$ cat src/rtl/cpu_regfile_pkg.sv
// Shared definitions for the CPU register-file write path: default
// geometry of the register file and the write-arbiter FSM encodings.
package cpu_regfile_pkg;

   localparam int N_REGS_DEF = 8;
   localparam int WIDTH_DEF  = 8;
   localparam int ADDR_W_DEF = 3;

   // IDLE: nothing staged; WRITE: wr_sel pulse active; LOCK: a requester
   // owns the port for its next beat (only reachable with ARB_LOCK_EN).
   typedef enum logic [1:0] {
      IDLE  = 2'd0,
      WRITE = 2'd1,
      LOCK  = 2'd2
   } arb_state_e;

endpackage

$ cat src/rtl/rr_arbiter.sv
// Combinational round-robin arbiter: grants the first set request at or
// after ptr, wrapping N-1 -> 0. Returns a one-hot grant plus its index.
// Purely combinational so it can be reused by the read-port arbiter.
module rr_arbiter #(
   parameter  int N     = 4,
   localparam int IDX_W = (N > 1) ? $clog2(N) : 1
) (
   input  logic [N-1:0]     req,
   input  logic [IDX_W-1:0] ptr,
   input  logic             en,
   output logic [N-1:0]     gnt,
   output logic [IDX_W-1:0] idx
);

   int   pos;
   logic found;

   // Scan N positions starting at ptr; the first requester seen wins.
   always_comb begin
      // NOTE: every output gets a default before the loop so no path leaves
      // a signal unassigned, which would otherwise infer a latch.
      gnt   = '0;
      idx   = '0;
      found = 1'b0;
      pos   = 0;
      for (int k = 0; k < N; k++) begin
         pos = int'(ptr) + k;
         if (pos >= N) pos = pos - N;
         if (en && !found && req[IDX_W'(pos)]) begin
            gnt[IDX_W'(pos)] = 1'b1;
            idx              = IDX_W'(pos);
            found            = 1'b1;
         end
      end
   end

endmodule

$ cat src/rtl/regfile_write_arbiter.sv
// Write-port arbiter for the CPU register file. N_REQ requesters compete
// round-robin for the single write port via valid/ready; the winner is
// registered and drives a one-hot wr_sel pulse plus shared wr_data one
// cycle after the handshake. Out-of-range addresses complete the handshake
// but raise addr_err instead of a wr_sel pulse.
// Optional feature macro: ARB_LOCK_EN (requester may hold the port across
// consecutive beats with req_lock).
module regfile_write_arbiter
   import cpu_regfile_pkg::*;
#(
   parameter  int N_REQ  = 4,
   parameter  int N_REGS = N_REGS_DEF,
   parameter  int WIDTH  = WIDTH_DEF,
   parameter  int ADDR_W = ADDR_W_DEF,
   localparam int SRC_W  = $clog2(N_REQ)
) (
   input  logic                    clk,
   input  logic                    rst_n,
   input  logic [N_REQ-1:0]        req_valid,
   input  logic [N_REQ*ADDR_W-1:0] req_addr,
   input  logic [N_REQ*WIDTH-1:0]  req_data,
   input  logic [N_REQ-1:0]        req_lock,
   output logic [N_REQ-1:0]        req_ready,
   input  logic                    freeze,
   output logic [N_REGS-1:0]       wr_sel,
   output logic [WIDTH-1:0]        wr_data,
   output logic [SRC_W-1:0]        wr_src,
   output logic                    addr_err
);

   arb_state_e        state, state_nxt;
   logic [SRC_W-1:0]  rr_ptr, rr_ptr_nxt, arb_ptr, win_idx;
   logic [N_REQ-1:0]  arb_req, gnt;
   logic              arb_en, handshake, addr_bad;
   logic [ADDR_W-1:0] win_addr;
   logic [WIDTH-1:0]  win_data;
   logic [N_REGS-1:0] sel_nxt;

   function automatic logic [SRC_W-1:0] wrap_inc(input logic [SRC_W-1:0] i);
      return (int'(i) == N_REQ - 1) ? '0 : i + 1'b1;
   endfunction

   // Grants are suppressed during reset and pipeline stalls.
   assign arb_en = rst_n & ~freeze;

`ifdef ARB_LOCK_EN
   logic [SRC_W-1:0] lock_idx;
   logic             lock_hold;

   // While locked and the owner is still valid, only the owner may win;
   // if the owner dropped valid, normal arbitration resumes after it.
   always_comb begin
      arb_req   = req_valid;
      arb_ptr   = rr_ptr;
      lock_hold = (state == LOCK) && req_valid[lock_idx];
      if (state == LOCK) begin
         if (lock_hold) begin
            arb_req           = '0;
            arb_req[lock_idx] = req_valid[lock_idx];
            arb_ptr           = lock_idx;
         end else begin
            arb_ptr = wrap_inc(lock_idx);
         end
      end
   end

   // Remember which requester owns the lock.
   always_ff @(posedge clk or negedge rst_n) begin
      if (!rst_n)                              lock_idx <= '0;
      else if (handshake && req_lock[win_idx]) lock_idx <= win_idx;
   end
`else
   logic unused_lock;
   assign unused_lock = ^req_lock;
   assign arb_req     = req_valid;
   assign arb_ptr     = rr_ptr;
`endif

   rr_arbiter #(.N(N_REQ)) u_rr_arbiter (
      .req (arb_req),
      .ptr (arb_ptr),
      .en  (arb_en),
      .gnt (gnt),
      .idx (win_idx)
   );

   assign req_ready = gnt;
   assign handshake = |(gnt & req_valid);
   assign win_addr  = req_addr[int'(win_idx)*ADDR_W +: ADDR_W];
   assign win_data  = req_data[int'(win_idx)*WIDTH +: WIDTH];
   assign addr_bad  = int'(win_addr) >= N_REGS;

   // Decode the winning address into the one-hot register select.
   always_comb begin
      sel_nxt = '0;
      for (int r = 0; r < N_REGS; r++) begin
         sel_nxt[r] = handshake && (win_addr == ADDR_W'(r));
      end
   end

   // Next state and round-robin pointer update.
   always_comb begin
      state_nxt  = IDLE;
      rr_ptr_nxt = rr_ptr;
      if (handshake) begin
         state_nxt  = WRITE;
         rr_ptr_nxt = wrap_inc(win_idx);
`ifdef ARB_LOCK_EN
         if (req_lock[win_idx]) begin
            state_nxt  = LOCK;
            rr_ptr_nxt = rr_ptr;
         end
`endif
      end
`ifdef ARB_LOCK_EN
      else if (state == LOCK) begin
         if (req_valid[lock_idx]) state_nxt  = LOCK;
         else                     rr_ptr_nxt = wrap_inc(lock_idx);
      end
`endif
   end

   // State register and registered write stage; a reset discards any
   // staged write. wr_data and wr_src hold between accepted beats.
   always_ff @(posedge clk or negedge rst_n) begin
      if (!rst_n) begin
         state    <= IDLE;
         rr_ptr   <= '0;
         wr_sel   <= '0;
         wr_data  <= '0;
         wr_src   <= '0;
         addr_err <= 1'b0;
      end else begin
         // NOTE: non-blocking assignments so every register samples the
         // pre-edge values, independent of statement order.
         state    <= state_nxt;
         rr_ptr   <= rr_ptr_nxt;
         wr_sel   <= sel_nxt;
         addr_err <= handshake && addr_bad;
         if (handshake) begin
            wr_data <= win_data;
            wr_src  <= win_idx;
         end
      end
   end

endmodule

$ cat config.mk
export PLATFORM = ihp-sg13g2
export DESIGN_NAME = regfile_write_arbiter
export DESIGN_NICKNAME = d
export VERILOG_FILES = /design/src/rtl/cpu_regfile_pkg.sv /design/src/rtl/rr_arbiter.sv /design/src/rtl/regfile_write_arbiter.sv
export SDC_FILE = /design/constraint.sdc
export NUM_CORES = 1
export LEC_CHECK = 0
export BUFFER_PORTS_ARGS = -buffer_cell sg13g2_buf_2
export CORE_MARGIN = 20
export CORE_UTILIZATION = 33
export DETAILED_ROUTE_END_ITERATION = 10
export GPL_TIMING_DRIVEN = 0
export PLACE_DENSITY = 0.69
export SLEW_MARGIN = 40
export SYNTH_ARGS = -nofsm -noshare
export SYNTH_HDL_FRONTEND = slang
export SYNTH_HIERARCHICAL = 1
export SYNTH_SLANG_ARGS = --single-unit
$ cat constraint.sdc
create_clock -name clk -period 1.6 [get_ports clk]
set_clock_uncertainty 0.15 [all_clocks]
set_input_delay 0.16 -clock clk [delete_from_list [all_inputs] [get_ports clk]]
set_output_delay 0.16 -clock clk [all_outputs]
set_load 0.02 [all_outputs]
==> flow_summary.yaml, run 1 <==
run_status:
  status: "finished, violations left"
  failed_checks: "negative setup slack"
critical_path:
  worstSetupPathType: "flip-flop to flip-flop"
  cp-start-kind: "flip-flop"
  path_max_fanout: 5
  cp.required_ns: 1.51
  reg2reg_to: "wr_sel[5]"
  endpoint_kind: "flip-flop"
  r2r_slack_ns: -0.02
  worst-r2r-cell-count: 8
  r2r-start: "arb_ptr[0]"
  crit_arrival_ns: 1.52
detailed_routing:
  ant_nets: 0
  vias: 1104
  drc: 0
  viasPerCell: 5.208
  post_drt_wl_per_cell_um: 26.92
  dr_wl_metal4_um: 90
  wl_um: 5706
  wl_metal3_um: 2187
  wl_metal2_um: 3428
  drt_first_pass_iters: 4
  dr.first_iter.drc_count: 28
sta:
  slew_viol_final: 0
  min_period_over_period: 1.012
  fin_ws_ns: -0.01929
  relSlewSlack: 0.8821
  setup_viol: 4
  drv_fanout: 0
  max_freq_mhz: 617.6
  tightestPinTransition_ns: 0.2957
  whs_ns: 0.06418
  fin_crit_ns: 1.619
  rsz0062_at_grt: "true"
  setup_tns_ns: -0.02732
  hold_viol: 0
global_route:
  track_usage: 0.05050
  grt_pass1_wl_um: 8330
  grt_max_degree: 9
  grt_overflow: 0
  grt_pass1_vias: 1185
  antenna_found_initial: 0
floorplan:
  row_count: 21
  tap-cell-count: 0
  io_pins: 78
  core-area_mm2: 0.006592
  dieHeight_um: 123.6
  die_x_um: 123.6
  start_util: 0.3501
  die_area_mm2: 0.01528
power_and_ir_drop:
  finalPower_w: 0.001431
  total_leakage_power_nw: 226.7
  powerDensity_mw_per_mm2: 420.5
  ir_drop_mv: 2.916
logic_synthesis:
  seq_area_frac_synth: 0.4245
  synth_top_cells_by_count: "dfrbpq_1 (20), mux4_1 (12), mux2_1 (11), inv_1 (9), o21ai_1 (7)"
  yosysWarnings: 4
  synth_cell_type_count: 29
  yosysMostFrequentCell: "dfrbpq_1"
  yosysTopAreaCellShare: 0.4245
  netlist_area_mm2: 0.002308
  ys_top_cells_by_area: "dfrbpq_1 (42%), mux4_1 (20%), mux2_1 (8.6%), nor3_2 (2.8%), o21ai_1 (2.8%)"
  synth_top_area_cell: "dfrbpq_1"
  ys_ff_latch: 20
  synth-main-ff-cell: "dfrbpq_1"
  postSynthCellCount: 110
  postSynthAreaPerCell_um2: 20.98
clocking:
  ctsHtreeMaxLevel: 2
  clk_latency_ns: 0.19
  cts_root_buf: "buf_4"
  cts_tree: "built"
  clkSinkCount: 20
  cts_max_path_buffers: 2
  numCtsBuffers: 5
  path_clk_slew_ns: 0.04
hold_path:
  holdCritPathClass: "input pin to asynchronous set/reset pin"
placement:
  dp_worst_setup_slack_ns: -0.8140
  hpwl_um: 4545
  port-buffer-count: 70
  routabilityCongestion: 0.5667
final_layout:
  antennaDiodeCount: 0
  syn_to_final_growth_pct: 47.41
  finalNetCount: 269
  drive_gt1_frac: 0.4906
flow_run:
  max_cap_violations: 0
per-stage QoR:
| stage | instances | area (um2) | util |
|---|---|---|---|
| floorplan | 111 | 2315 | - |
| global placement | 181 | 2950 | 0.4476 |
| detailed placement | 187 | 2994 | 0.4542 |
| CTS | 203 | 3217 | 0.4880 |
| global route | 212 | 3402 | 0.5161 |
| finish | 212 | 3402 | 0.5161 |
what timing repair did:
action,CTS,global route
endpoints found under the hold margin,0,0
endpoints found under the setup margin,20,18
resized for setup,14,13
pin swaps,2,5
hold buffers,0,0
setup buffers,12,9
how the worst max path moves through the flow:
stage	startpoint	end	slack (ns)
global placement	rst_n	wr_sel[6]	-0.30
finish	arb_ptr[0]	wr_sel[5]	-0.02
global route	arb_ptr[1]	wr_sel[6]	-0.10
detailed placement	rst_n	wr_data[4]	-0.81
CTS	arb_ptr[1]	wr_sel[6]	0.002
floorplan	arb_ptr[1]	wr_src[0]	0.11
per-layer routing:
layer   global-route usage  vias up  share of wire
Metal1                   -      627              -
Metal2              0.1411      462           0.60
Metal3             0.07009       15           0.38
Metal4                   0        0          0.016
Metal5                   0        -              0
power breakdown:
| group | total (W) | internal (W) | switching [W] |
|---|---|---|---|
| sequential | 0.000791 | 0.000766 | 0.0000256 |
| combinational | 0.000420 | 0.000235 | 0.000184 |
| clock | 0.000219 | 0.000115 | 0.000105 |
placed cells by master, fill, tap and decap left out, types with 2 or more instances in the layout:
master,instances
buf_2,75
buf_1,20
dfrbpq_1,18
mux4_1,12
mux2_1,11
inv_1,8
o21ai_1,7
buf_4,7
nor3_2,6
buf_8,5
nor2_1,4
nor3_1,4
a22oi_1,3
buf_16,3
nand2_1,3
tielo,3
a21oi_1,3
nand2b_1,2
nand3_1,2
dfrbpq_2,2
cell type report:
type	instances	area, um2
Fill cell	371	3190
Multi-Input combinational cell	70	1165
Sequential cell	20	983.4
Timing Repair Buffer	96	961.6
Buffer	9	147.0
Clock buffer	5	72.58
Inverter	9	50.80
Tie cell	3	21.77
worst max-delay path, cell delays in order (launching register included):
cell and delay [ns]:
dfrbpq_2 0.22, or2_2 0.13, o21ai_1 0.07, a221oi_1 0.21, buf_16 0.15, buf_2 0.08
mux4_1 0.27, nand2b_1 0.13, nor3_1 0.08
cells by family (layout without fill, tap and decap cells):
kind of cell | after synthesis | in the layout | synth area share
muxes | 23 | 23 | 0.2846
AOI/OAI and AO/OA | 16 | 16 | 0.06914
buffers and inverters | 18 | 119 | 0.07862
DFF | 20 | 20 | 0.4245
xor gates and xnor gates | 2 | 2 | 0.01258
other | 2 | 3 | 0.006290
and+or+nand+nor | 29 | 29 | 0.1242
state kept, by name (all words and copies together), names as in the netlist:
signal,cells
wr_src,2
wr_data,8
arb_ptr,2
wr_sel,8
(Power assumes the default switching activity.)
==> run 2, diff against run 1 <==
- REMOVE_ABC_BUFFERS: unset -> 1
==> run 2 against run 1 <==
Compared with the run above:
- the run now ends clean
- worst setup slack gained 0.065 ns
- highest routed layer unchanged
- sequential cell count unchanged
- hold slack better by 0.093 ns
- critical path depth is the same
- die area stayed put
- routed wire length down 2.2%
- clock power about the same
- combinational power shrank 15%
- critical path type unchanged
- critical endpoint is now wr_data[0]
- core utilization decreased by 4.5 points
==> flow_summary.yaml, run 2 (synthesized netlist as in run 1, its figures left out) <==
critical_path:
  crit_arrival_ns: 1.47
  endpoint_kind: "flip-flop"
  cp.required_ns: 1.52
  critical_path_buf_inv_count: 1
  worst_path_max_delay_cell: "dfrbpq_2"
  crit_top_cell: "nor3_2"
  worstSetupPathType: "flip-flop to flip-flop"
  slowest_delay_ns: 0.25
  crit_family: "simple AND/OR/NAND/NOR gates"
  path_max_fanout: 8
  cp-start-kind: "flip-flop"
  path_cells: "or2_2 -> nor3_2 -> nor3_2 -> a21oi_1 -> a22oi_1 -> nand2_1 -> buf_4 -> mux2_1"
floorplan:
  io_pins: 78
  start_util: 0.3501
  die_x_um: 123.6
  row_count: 21
  tap-cell-count: 0
  die_area_mm2: 0.01528
  dieHeight_um: 123.6
  core-area_mm2: 0.006592
final_layout:
  finalNetCount: 253
  drive_gt1_frac: 0.4949
  post-route-util: 0.4712
  final_common_cell: "buf_2"
  largestRegisters: "wr_data: 8 flops, wr_sel: 8 flops"
  syn_to_final_growth_pct: 34.59
  layout_common_cells: "buf_2 (73), dfrbpq_1 (18), mux4_1 (12), buf_4 (12), mux2_1 (11)"
  antennaDiodeCount: 0
clocking:
  ctsHtreeMaxLevel: 2
  cts_root_buf: "buf_4"
  clk_latency_ns: 0.19
  path_clk_slew_ns: 0.04
  cts_max_path_buffers: 2
  clkSinkCount: 20
  numCtsBuffers: 5
  cts_tree: "built"
  holdBufCountCts: 0
sta:
  setup_viol: 0
  slew_viol_final: 0
  fin_crit_ns: 1.554
  max_freq_mhz: 643.4
  hold_viol: 0
  drv_fanout: 0
  min_period_over_period: 0.9714
  tightestPinTransition_ns: 0.2084
  setup_tns_ns: 0
  relSlewSlack: 0.9169
  rsz0062_at_grt: "true"
  whs_ns: 0.1575
detailed_routing:
  drt_first_pass_iters: 4
  vias: 1057
  dr.first_iter.drc_count: 63
  drc: 0
  wl_um: 5583
  viasPerCell: 5.393
  post_drt_wl_per_cell_um: 28.48
  ant_nets: 0
placement:
  port-buffer-count: 70
  hpwl_um: 4703
  routabilityCongestion: 0.5745
global_route:
  track_usage: 0.04938
  grt_overflow: 0
  grt_pass1_vias: 1128
  grt_pass1_wl_um: 8128
  antenna_found_initial: 0
  grtUsagemetal4: 0
  grt_util_metal3: 0.06528
  grt_max_degree: 9
  top_usage_layer: "Metal2"
  use_metal2: 0.1423
flow_run:
  max_cap_violations: 0
power_and_ir_drop:
  powerDensity_mw_per_mm2: 441.2
  total_leakage_power_nw: 234.6
  finalPower_w: 0.001370
  ir_drop_mv: 7.205
hold_path:
  holdCritPathClass: "input pin to asynchronous set/reset pin"
run_status:
  status: "finished clean"
run 2: cell types whose count changed in the layout (fill, tap and decap cells not counted):
cell and delta:
buf_1 -11, buf_4 +5, buf_8 -5, buf_16 -3, buf_2 -2, a21oi_1 +1
a21oi_2 -1, and2_1 -1, and2_2 +1, nand2b_1 +1, nand2b_2 -1, nor3_1 +1
nor3_2 -1
run 2: final timing paths:
check / slack [ns] / start / endpoint / cells past startpoint
worst max-delay path: 0.05 / arb_ptr[1] / wr_data[0] / 8
worst min-delay path: 0.16 / rst_n / arb_ptr[0] / 2
worst max register to register: 0.05 / arb_ptr[1] / wr_data[0] / 8
worst min register to register: 0.17 / wr_data[6] / wr_data[6] / 1
max in group asynchronous: 0.84 / rst_n / wr_data[6] / 3
min in group clk: 0.16 / req_data[12] / wr_data[4] / 3
run 2: power by group:
part           internal [W]  total (W)  switching, W
registers          0.000766   0.000795     0.0000296
logic              0.000192   0.000357      0.000165
clock network      0.000115   0.000218      0.000103
total               0.00107    0.00137      0.000298
run 2: layout make-up:
class | instances | area [um2]
repair buffers | 89 | 829.2
multi-input cells | 70 | 1149
clock buffers | 5 | 72.58
inverters | 9 | 50.80
tie cells | 3 | 21.77
fillers | 410 | 3485
flip-flops and latches | 20 | 983.4
run 2: repair_timing:
action	CTS	global route
pin swaps	1	5
gates resized for setup	15	4
setup buffers	8	3
endpoints found under the setup margin	17	17
run 2: metrics by stage:
stage | cell area (um2) | cells | setup WS [ns]
2_1_floorplan | 2183 | 102 | -0.9849
3_3_place_gp | 2818 | 172 | -1.486
3_5_place_dp | 2876 | 180 | -0.5274
4_1_cts | 3065 | 193 | 0.04088
5_1_grt | 3106 | 196 | -0.04789
6_report | 3106 | 196 | 0.04575
run 2: metal layers:
layer	wire length [um]	vias to the layer above
Metal1	-	596
Metal2	3426	447
Metal3	2104	14
Metal4	52	0
Metal5	0	-
run 2: worst reg2reg max path: stages, from the launching register on:
cell and delay (ns):
dfrbpq_2 0.25, or2_2 0.15, nor3_2 0.05, nor3_2 0.12
a21oi_1 0.11, a22oi_1 0.17, nand2_1 0.15, buf_4 0.15
mux2_1 0.15
==> run 3, diff against run 2 <==
- CORE_UTILIZATION: 33 -> 45
- PLACE_DENSITY: 0.69 -> 0.87
==> run 3 against run 2 <==
Compared with the run above:
- the flow now finishes with violations (negative setup slack)
- worst setup slack worse by 0.051 ns
- clock-buffer cell count unchanged
- die area down 18%
- core utilization up 20 points
- largest cell class unchanged
- via count up 12%
- register-to-register slack worse by 0.05 ns
- sequential share of layout area down 1.3 points
- hold slack worse by 0.12 ns
- combinational power up 11%
- non-clock buffer count up 4
- sequential cell count unchanged
- total power up 2.6%
- largest power group unchanged
==> flow_summary.yaml, run 3 (synthesized netlist as in run 1, its figures left out) <==
placement:
  routabilityCongestion: 0.5350
  port-buffer-count: 70
  hpwl_um: 5166
global_route:
  grt_overflow: 0
  antenna_found_initial: 0
  grt_pass1_wl_um: 8805
  grt_max_degree: 9
  grt_pass1_vias: 1122
  track_usage: 0.06691
final_layout:
  antennaDiodeCount: 0
  syn_to_final_growth_pct: 40.49
  layout_common_cells: "buf_2 (71), dfrbpq_1 (18), buf_1 (13)"
  largestRegisters: "wr_data: 8 flops, wr_sel: 8 flops"
  final_common_cell: "buf_2"
  drive_gt1_frac: 0.4900
  finalNetCount: 257
detailed_routing:
  wl_um: 6219
  vias: 1183
  ant_nets: 0
  viasPerCell: 5.915
  post_drt_wl_per_cell_um: 31.10
  dr.first_iter.drc_count: 65
  drt_first_pass_iters: 4
  drc: 0
sta:
  fin_crit_ns: 1.606
  max_freq_mhz: 622.8
  drv_fanout: 0
  fin_ws_ns: -0.005678
  setup_viol: 2
  relSlewSlack: 0.9140
  slew_viol_final: 0
  hold_viol: 0
  whs_ns: 0.03333
  min_period_over_period: 1.004
  tightestPinTransition_ns: 0.2155
  rsz0062_at_grt: "true"
clocking:
  numCtsBuffers: 5
  clk_latency_ns: 0.18
  cts_tree: "built"
  cts_max_path_buffers: 2
  ctsHtreeMaxLevel: 2
  cts_root_buf: "buf_4"
  clkSinkCount: 20
  path_clk_slew_ns: 0.04
power_and_ir_drop:
  p_int_w: 0.001094
  ir_drop_mv: 3.819
  switching_share: 0.2220
  p_seq_frac: 0.566
  powerDensity_mw_per_mm2: 433.7
  total_leakage_power_nw: 126.2
  power_switching_w: 0.0003122
  p_clk_frac: 0.152
  p_comb_frac: 0.283
  finalPower_w: 0.001406
floorplan:
  start_util: 0.4775
  tap-cell-count: 0
  die_area_mm2: 0.01246
  die_x_um: 111.6
  core-area_mm2: 0.004834
  row_count: 18
  dieHeight_um: 111.6
  io_pins: 78
run_status:
  failed_checks: "negative setup slack"
  status: "finished, violations left"
critical_path:
  cp.required_ns: 1.50
  path_max_fanout: 6
  endpoint_kind: "flip-flop"
  cp-start-kind: "flip-flop"
  crit_arrival_ns: 1.50
  worstSetupPathType: "flip-flop to flip-flop"
hold_path:
  holdCritPathClass: "input pin to asynchronous set/reset pin"
flow_run:
  max_cap_violations: 0
run 3: cell count changes in the layout (fill, tap and decap cells not counted), sizes merged:
cell	change
buf	+4
run 3: critical path, cell delays in order, from the launching register on:
cell and delay [ns]:
dfrbpq_2 0.23, buf_1 0.10, nand2_2 0.08, nor3_1 0.10, o21ai_1 0.09, o21ai_1 0.11, buf_4 0.13, buf_16 0.07
mux4_1 0.16, nand2b_2 0.15, nor3_2 0.11
run 3: path summary, 6_finish.rpt:
path                               to  depth (start not counted)  slack, ns         start
setup / recovery            wr_sel[6]                         10     -0.006    arb_ptr[0]
hold / removal              wr_src[1]                          1       0.03         rst_n
setup reg to reg            wr_sel[6]                         10     -0.006    arb_ptr[0]
hold reg to reg            wr_data[7]                          1       0.17    wr_data[7]
max in group asynchronous  wr_data[7]                          2       0.98         rst_n
min in group clk           wr_data[5]                          3       0.17  req_data[13]
run 3: layout make-up:
cell class | count | area (um2)
tie | 3 | 21.77
inverter | 9 | 48.99
sequential | 20 | 983.4
timing repair buffer | 93 | 948.9
clock buffer | 5 | 72.58
fill | 229 | 1591
multi-input combinational | 70 | 1167
run 3: per-stage QoR:
| step | setup TNS [ns] | worst slack, ns | util | std cells | instance area [um2] |
|---|---|---|---|---|---|
| 2_1_floorplan | -16.53 | -0.9849 | - | 102 | 2183 |
| 3_3_place_gp | -24.02 | -1.372 | 0.5830 | 172 | 2818 |
| 3_5_place_dp | -13.72 | -0.9454 | 0.5965 | 181 | 2883 |
| 4_1_cts | 0 | 0.003704 | 0.6318 | 188 | 3054 |
| 5_1_grt | -0.6012 | -0.08266 | 0.6708 | 200 | 3242 |
| 6_report | -0.009996 | -0.005678 | 0.6708 | 200 | 3242 |
run 3: timing repair:
action / in CTS / in global routing
pin swaps: 1 / 6
gates resized for setup: 18 / 10
setup endpoints to repair: 20 / 18
hold buffers: 0 / 0
setup buffers: 3 / 12
run 3: power groups by stage:
stage	Sequential, W	Combinational (W)	Clock (W)
2_1_floorplan	0.000830	0.000177	0
3_3_place_gp	0.000798	0.000332	0
3_5_place_dp	0.000801	0.000342	0
4_1_cts	0.000796	0.000360	0.000214
5_1_grt	0.000800	0.000421	0.000231
6_report	0.000796	0.000398	0.000213
run 3: layer usage:
layer   global-route usage  up-vias  wire length, um
Metal2              0.2072      530             3998
Metal3             0.07824       49             2008
Metal1                   -      604                -
Metal4                   0        0              212
Metal5                   0        -                0
